## src/rtl/rob_tag_ctrl_pkg.sv

```systemverilog
// rob_tag_ctrl_pkg: shared ROB sizing constants and entry payload layout
package rob_tag_ctrl_pkg;
  localparam int TAG_W  = 5;
  localparam int DEPTH  = 32;
  localparam int DATA_W = 32;
  localparam int AREG_W = 5;
  typedef struct packed {
    logic              has_rd;
    logic [AREG_W-1:0] rd;
    logic [DATA_W-1:0] data;
  } rob_entry_t;
endpackage

```

## src/rtl/rob_ptr_ctrl.sv

```systemverilog
// rob_ptr_ctrl: ROB head/tail/count registers with full/empty and dispatch grant
module rob_ptr_ctrl
  import rob_tag_ctrl_pkg::*;
(
  input  logic             clock,
  input  logic             reset,
  input  logic             flush,
  input  logic             disp_req,
  input  logic             retire,
  output logic [TAG_W-1:0] head,
  output logic [TAG_W-1:0] tail,
  output logic [TAG_W:0]   count,
  output logic             full,
  output logic             empty,
  output logic             disp_gnt
);
  assign full = count == (TAG_W+1)'(DEPTH);
  assign empty = count == '0;
  // full is judged on the current count, so a same-edge retire cannot free a slot early
  assign disp_gnt = disp_req & ~full & ~flush;
  always_ff @(posedge clock or posedge reset)
    if (reset) begin
      head <= '0;
      tail <= '0;
      count <= '0;
    end else if (flush) begin
      head <= '0;
      tail <= '0;
      count <= '0;
    end else begin
      if (disp_gnt) tail <= tail + 1'b1;
      if (retire) head <= head + 1'b1;
      count <= count + {{TAG_W{1'b0}}, disp_gnt} - {{TAG_W{1'b0}}, retire};
    end
endmodule

```

## src/rtl/rob_tag_ctrl.sv

```systemverilog
// rob_tag_ctrl: in-order ROB tag allocation, CDB completion and program-order retirement
module rob_tag_ctrl
  import rob_tag_ctrl_pkg::*;
(
  input  logic              clock,
  input  logic              reset,
  input  logic              flush,
  input  logic              disp_req,
  input  logic              disp_has_rd,
  input  logic [AREG_W-1:0] disp_rd,
  output logic              disp_gnt,
  output logic [TAG_W-1:0]  disp_tag,
  input  logic              cdb_valid,
  input  logic [TAG_W-1:0]  cdb_tag,
  input  logic [DATA_W-1:0] cdb_data,
  output logic              RB_valid_rst,
  output logic [TAG_W-1:0]  RB_tag_rst,
  output logic              commit_wen,
  output logic [AREG_W-1:0] commit_rd,
  output logic [DATA_W-1:0] commit_data,
  output logic              full,
  output logic              empty,
  output logic [TAG_W:0]    count
);
  logic [DEPTH-1:0] busy, done;
  rob_entry_t ent [DEPTH];
  logic [TAG_W-1:0] head;
  logic retire, complete;
  assign retire = busy[head] & done[head];
  assign complete = cdb_valid & busy[cdb_tag] & ~done[cdb_tag];
  rob_ptr_ctrl u_ptr (
    .clock(clock), .reset(reset), .flush(flush), .disp_req(disp_req), .retire(retire),
    .head(head), .tail(disp_tag), .count(count), .full(full), .empty(empty), .disp_gnt(disp_gnt)
  );
  always_ff @(posedge clock or posedge reset)
    if (reset) begin
      busy <= '0;
      done <= '0;
    end else if (flush) begin
      busy <= '0;
      done <= '0;
    end else begin
      if (disp_gnt) begin
        busy[disp_tag] <= 1'b1;
        done[disp_tag] <= 1'b0;
      end
      if (complete) done[cdb_tag] <= 1'b1;
      if (retire) begin
        busy[head] <= 1'b0;
        done[head] <= 1'b0;
      end
    end
  // payload needs no reset: it is only read once busy/done qualify it
  always_ff @(posedge clock) begin
    if (disp_gnt) begin
      ent[disp_tag].has_rd <= disp_has_rd;
      ent[disp_tag].rd <= disp_rd;
    end
    if (complete) ent[cdb_tag].data <= cdb_data;
  end
  always_ff @(posedge clock or posedge reset)
    if (reset) begin
      RB_valid_rst <= 1'b0;
      RB_tag_rst <= '0;
      commit_wen <= 1'b0;
      commit_rd <= '0;
      commit_data <= '0;
    end else if (flush) begin
      RB_valid_rst <= 1'b0;
      RB_tag_rst <= '0;
      commit_wen <= 1'b0;
      commit_rd <= '0;
      commit_data <= '0;
    end else begin
      RB_valid_rst <= retire & ent[head].has_rd;
      commit_wen <= retire & ent[head].has_rd;
      if (retire) begin
        RB_tag_rst <= head;
        commit_rd <= ent[head].rd;
        commit_data <= ent[head].data;
      end
    end
endmodule

```

## config.mk

```make
export PLATFORM = ihp-sg13g2
export DESIGN_NAME = rob_tag_ctrl
export DESIGN_NICKNAME = d
export VERILOG_FILES = /design/src/rtl/rob_tag_ctrl_pkg.sv /design/src/rtl/rob_ptr_ctrl.sv /design/src/rtl/rob_tag_ctrl.sv
export SDC_FILE = /design/constraint.sdc
export NUM_CORES = 1
export LEC_CHECK = 0
export BUFFER_PORTS_ARGS = -buffer_cell sg13g2_buf_2
export CAP_MARGIN = 20
export CORE_UTILIZATION = 40
export DETAILED_ROUTE_END_ITERATION = 16
export GPL_TIMING_DRIVEN = 0
export PLACE_DENSITY_LB_ADDON = 0.05
export SYNTH_ARGS = -nofsm -noshare
export SYNTH_HDL_FRONTEND = slang
export SYNTH_SLANG_ARGS = --single-unit
```

## constraint.sdc

```tcl
create_clock -name clock -period 8.3 [get_ports clock]
set_input_delay 2.075 -clock clock [delete_from_list [all_inputs] [get_ports clock]]
set_output_delay 2.075 -clock clock [all_outputs]
set_load 0.01 [all_outputs]
```

==> impl_results.md <==
* Area leader, netlist: dfrbpq_1
* Violated checks: max-fanout violations
* Critical path type: primary input to register
* Cells after synthesis at 4203
* Post-DRT Antenna Nets at 0
* Vias in the first global route at 42.2k
* Setup bufs post-CTS at 0
* Share of layout cells above drive strength 1 at under 10%
* Critical Path End Type: register
* Worst Hold Margin at around 300 ps
* Initial antenna violation count at 16
* Setup_tns at 0 ps
* Worst EP required at 8610 ps
* First-pass GRT wire length at about 470000 um
* Synth top area share at between 50% and 60%
* Placed Area at around 130000 um2
* Pleak at around 10000 nW
* IO Pins at 106
* Port bufs at 62
* TritonCTS Buffers at 217
* HP Class: register to register
* Post-CTS Resized at 0
* CP startpoint kind: primary input
* Mapped Area at 114000 um2
* Chip height at between 500 and 600 um
* Clk sinks at 1339
* CTS Hold Bufs at 0
* Most area-consuming cells after synthesis: dfrbpq_1 (58%), mux2_1 (20%), mux4_1 (11%)
* Max-slew violation count at 0
* Count leader, synth: dfrbpq_1
* First-pass detailed-route iteration total at 5
* Pwr Density at 112 nW/um2
* Status: finished, violations left
* H-tree depth at 5
* Synth top cells by count: dfrbpq_1 (1339), mux2_1 (1272), mux4_1 (326)
* Metal3 GRT Util at between 20% and 30%
* Register area share after synthesis at 57.5%
* Worst-path clk slew at approximately 20 ps
* Final Cell Area at between 100000 and 150000 um2
* Grt total ovfl at 0
* Post-DP HPWL at ~270000 um
* Final period utilization at approximately three fifths
* GRT Metal2 Usage at a little under a third
* Avg Vias per Cell at 6.74
* GRT Max-Usage Layer: Metal2
* Worst Skew at approximately 16 ps
* Critical-path maximum fanout at 8
* Core box area at around 280000 um2
* Starting Density at 40.4%
* Drt drc at 0
* Area Growth Syn to Fin at 19.8%
* Final Hold Viols at 0
* Netlist cell types at 37
* Worst-case clock buffer depth at 4
* Worst Path Buf+Inv at 12
* Root Buffer: buf_16
* Worst VDD drop at between 3 and 4 mV
* GP Congestion at ~0.49
* DR WL/cell at approximately 59 um
* CTS tree: done
* First-iteration detailed-routing DRC count at ~3.1k
* Layout fillers at 15.2k
* Post-Place Cells at 5865
* Crit path largest cell delay at between 400 and 500 ps
* All-Layer GR Usage at roughly 14%
* Final Util at between 40% and 50%
* Final min period at slightly above 5000 ps
* Max Clk Rate at ~200 MHz
* Tapcell Cnt at 0
* Row Count at 140
* Full die area at approximately 320000 um2
* Worst EP arrival at around 5400 ps
* Syn_area_per_cell at between 20 and 30 um2
* Max-fanout violation count at 2
* Largest net degree at the start of global routing at 17
* Relative slew slack at between 50% and 60%
* Via Count at just over 40k
* Largest delay contributor family on the critical path: buffers and inverters
* Die width at 569 um
* Max-cap violations at 0
* Yosys warnings at 1
* Final setup viols at 0
* Clk Latency, worst-skew pair at between 400 and 500 ps
* Final Non-Filler Cells at between 6k and 7k
* Worst Max-Slew Pin Slew at 1010 ps
* Metal4 WL post-DR at roughly 17000 um
* Final #Nets at just over 6k
* Grt Metal4 use at less than 1%
* Final WL at around 360000 um
* Crit path cell chain: buf_16 > buf_16 > buf_1 > buf_8 > buf_1 > mux4_1 > nand3_1 > nand2_1 > a22oi_1 > buf_2 > and2_2 > buf_8 > buf_16 > buf_1 > and4_1 > buf_8 > buf_8 > buf_1 > mux2_1
* DRT Metal2 WL at between 150000 and 200000 um
* RSZ-0062 raised after global routing: false
* Wire length on Metal3 at 171000 um
* Synthesized flop and latch total at 1339
* Synth Flop Type: dfrbpq_1
* Highest-delay cell along the critical path: buf_1
-- per-layer routing --
metal,vias up,part of all wire [%]
Metal5,-,0.34
Metal3,1290,47
Metal2,20200,48
Metal4,52,4.7
Metal1,19500,-
-- final timing paths --
path	from	end	slack, ps	cells past startpoint
worst max-delay path	cdb_tag[1]	ent[3][7]$_DFFE_PP_	3210	19
max in group asynchronous	reset	done[15]$_DFF_PP0_	4400	7
worst min register to register	commit_data[13]$_DFFE_PP0P_	commit_data[13]$_DFFE_PP0P_	310	2
min in group asynchronous	reset	commit_data[10]$_DFFE_PP0P_	2660	3
worst min-delay path	commit_data[13]$_DFFE_PP0P_	commit_data[13]$_DFFE_PP0P_	310	2
worst max register to register	u_ptr.head[1]$_DFFE_PP0P_	commit_data[29]$_DFFE_PP0P_	4080	14
-- worst register-to-register path: cells and delay by family, from the launching register on --
kind / cells / stage delay, ps
muxes: 1 / 270
DFF: 1 / 170
and+or+nand+nor: 2 / 450
buffers and inverters: 9 / 2960
AOI/OAI and AO/OA: 2 / 230
-- flip-flops by register name (all words and copies together), names as in the netlist --
| signal | flops |
|---|---|
| ent | 1216 |
| busy | 32 |
| commit_data | 32 |
| done | 32 |
| u_ptr.count | 6 |
| RB_tag_rst | 5 |
| commit_rd | 5 |
| u_ptr.head | 5 |
| u_ptr.tail | 5 |
| commit_wen | 1 |
-- power by group --
part | switching [W] | internal [W]
logic | 0.000212 | 0.000105
clock network | 0.00211 | 0.00396
registers | 0.0000268 | 0.00885
-- final cells by class --
cell class	count	area [um2]	area share, %
clock buffer	226	10300	7.51
sequential	1339	65600	48.1
timing repair buffer	449	3400	2.49
multi-input combinational	2318	42600	31.2
tie	1216	8830	6.46
buffer	526	5720	4.19
antenna	8	43.5	0.0319
inverter	19	103	0.0758
-- cell usage in the layout (no fill, tap or decap), types with 38 or more instances in the layout --
master / n
nor3_1: 58
nand2_1: 84
nand3_1: 41
nor2_1: 54
mux2_1: 1272
buf_4: 49
buf_8: 53
buf_2: 203
a22oi_1: 144
buf_1: 658
dfrbpq_1: 1339
and2_1: 38
nand4_1: 39
tiehi: 1216
buf_16: 238
a21oi_1: 60
nand2b_1: 50
mux4_1: 326
-- cell families (layout without fill, tap and decap cells) --
kind of cell              count (synthesis)  after routing  share of synthesized area [%]
AOI/OAI and AO/OA                       255            255                           2.42
xor gates and xnor gates                  9              9                          0.115
buffers and inverters                   545           1220                           5.11
DFF                                    1339           1339                           57.5
muxes                                  1598           1598                           31.1
other                                     1           1224                        0.00637
and+or+nand+nor                         456            456                           3.66
-- metrics by stage --
stage                     setup slack, ps  power [W]
after floorplan                      3790    0.00915
after global placement               1990    0.00923
after detailed placement             2770    0.00925
after CTS                            3350     0.0152
after global routing                 3190     0.0155
final                                3210     0.0153
Note: power is estimated with default switching activity, not from simulation.
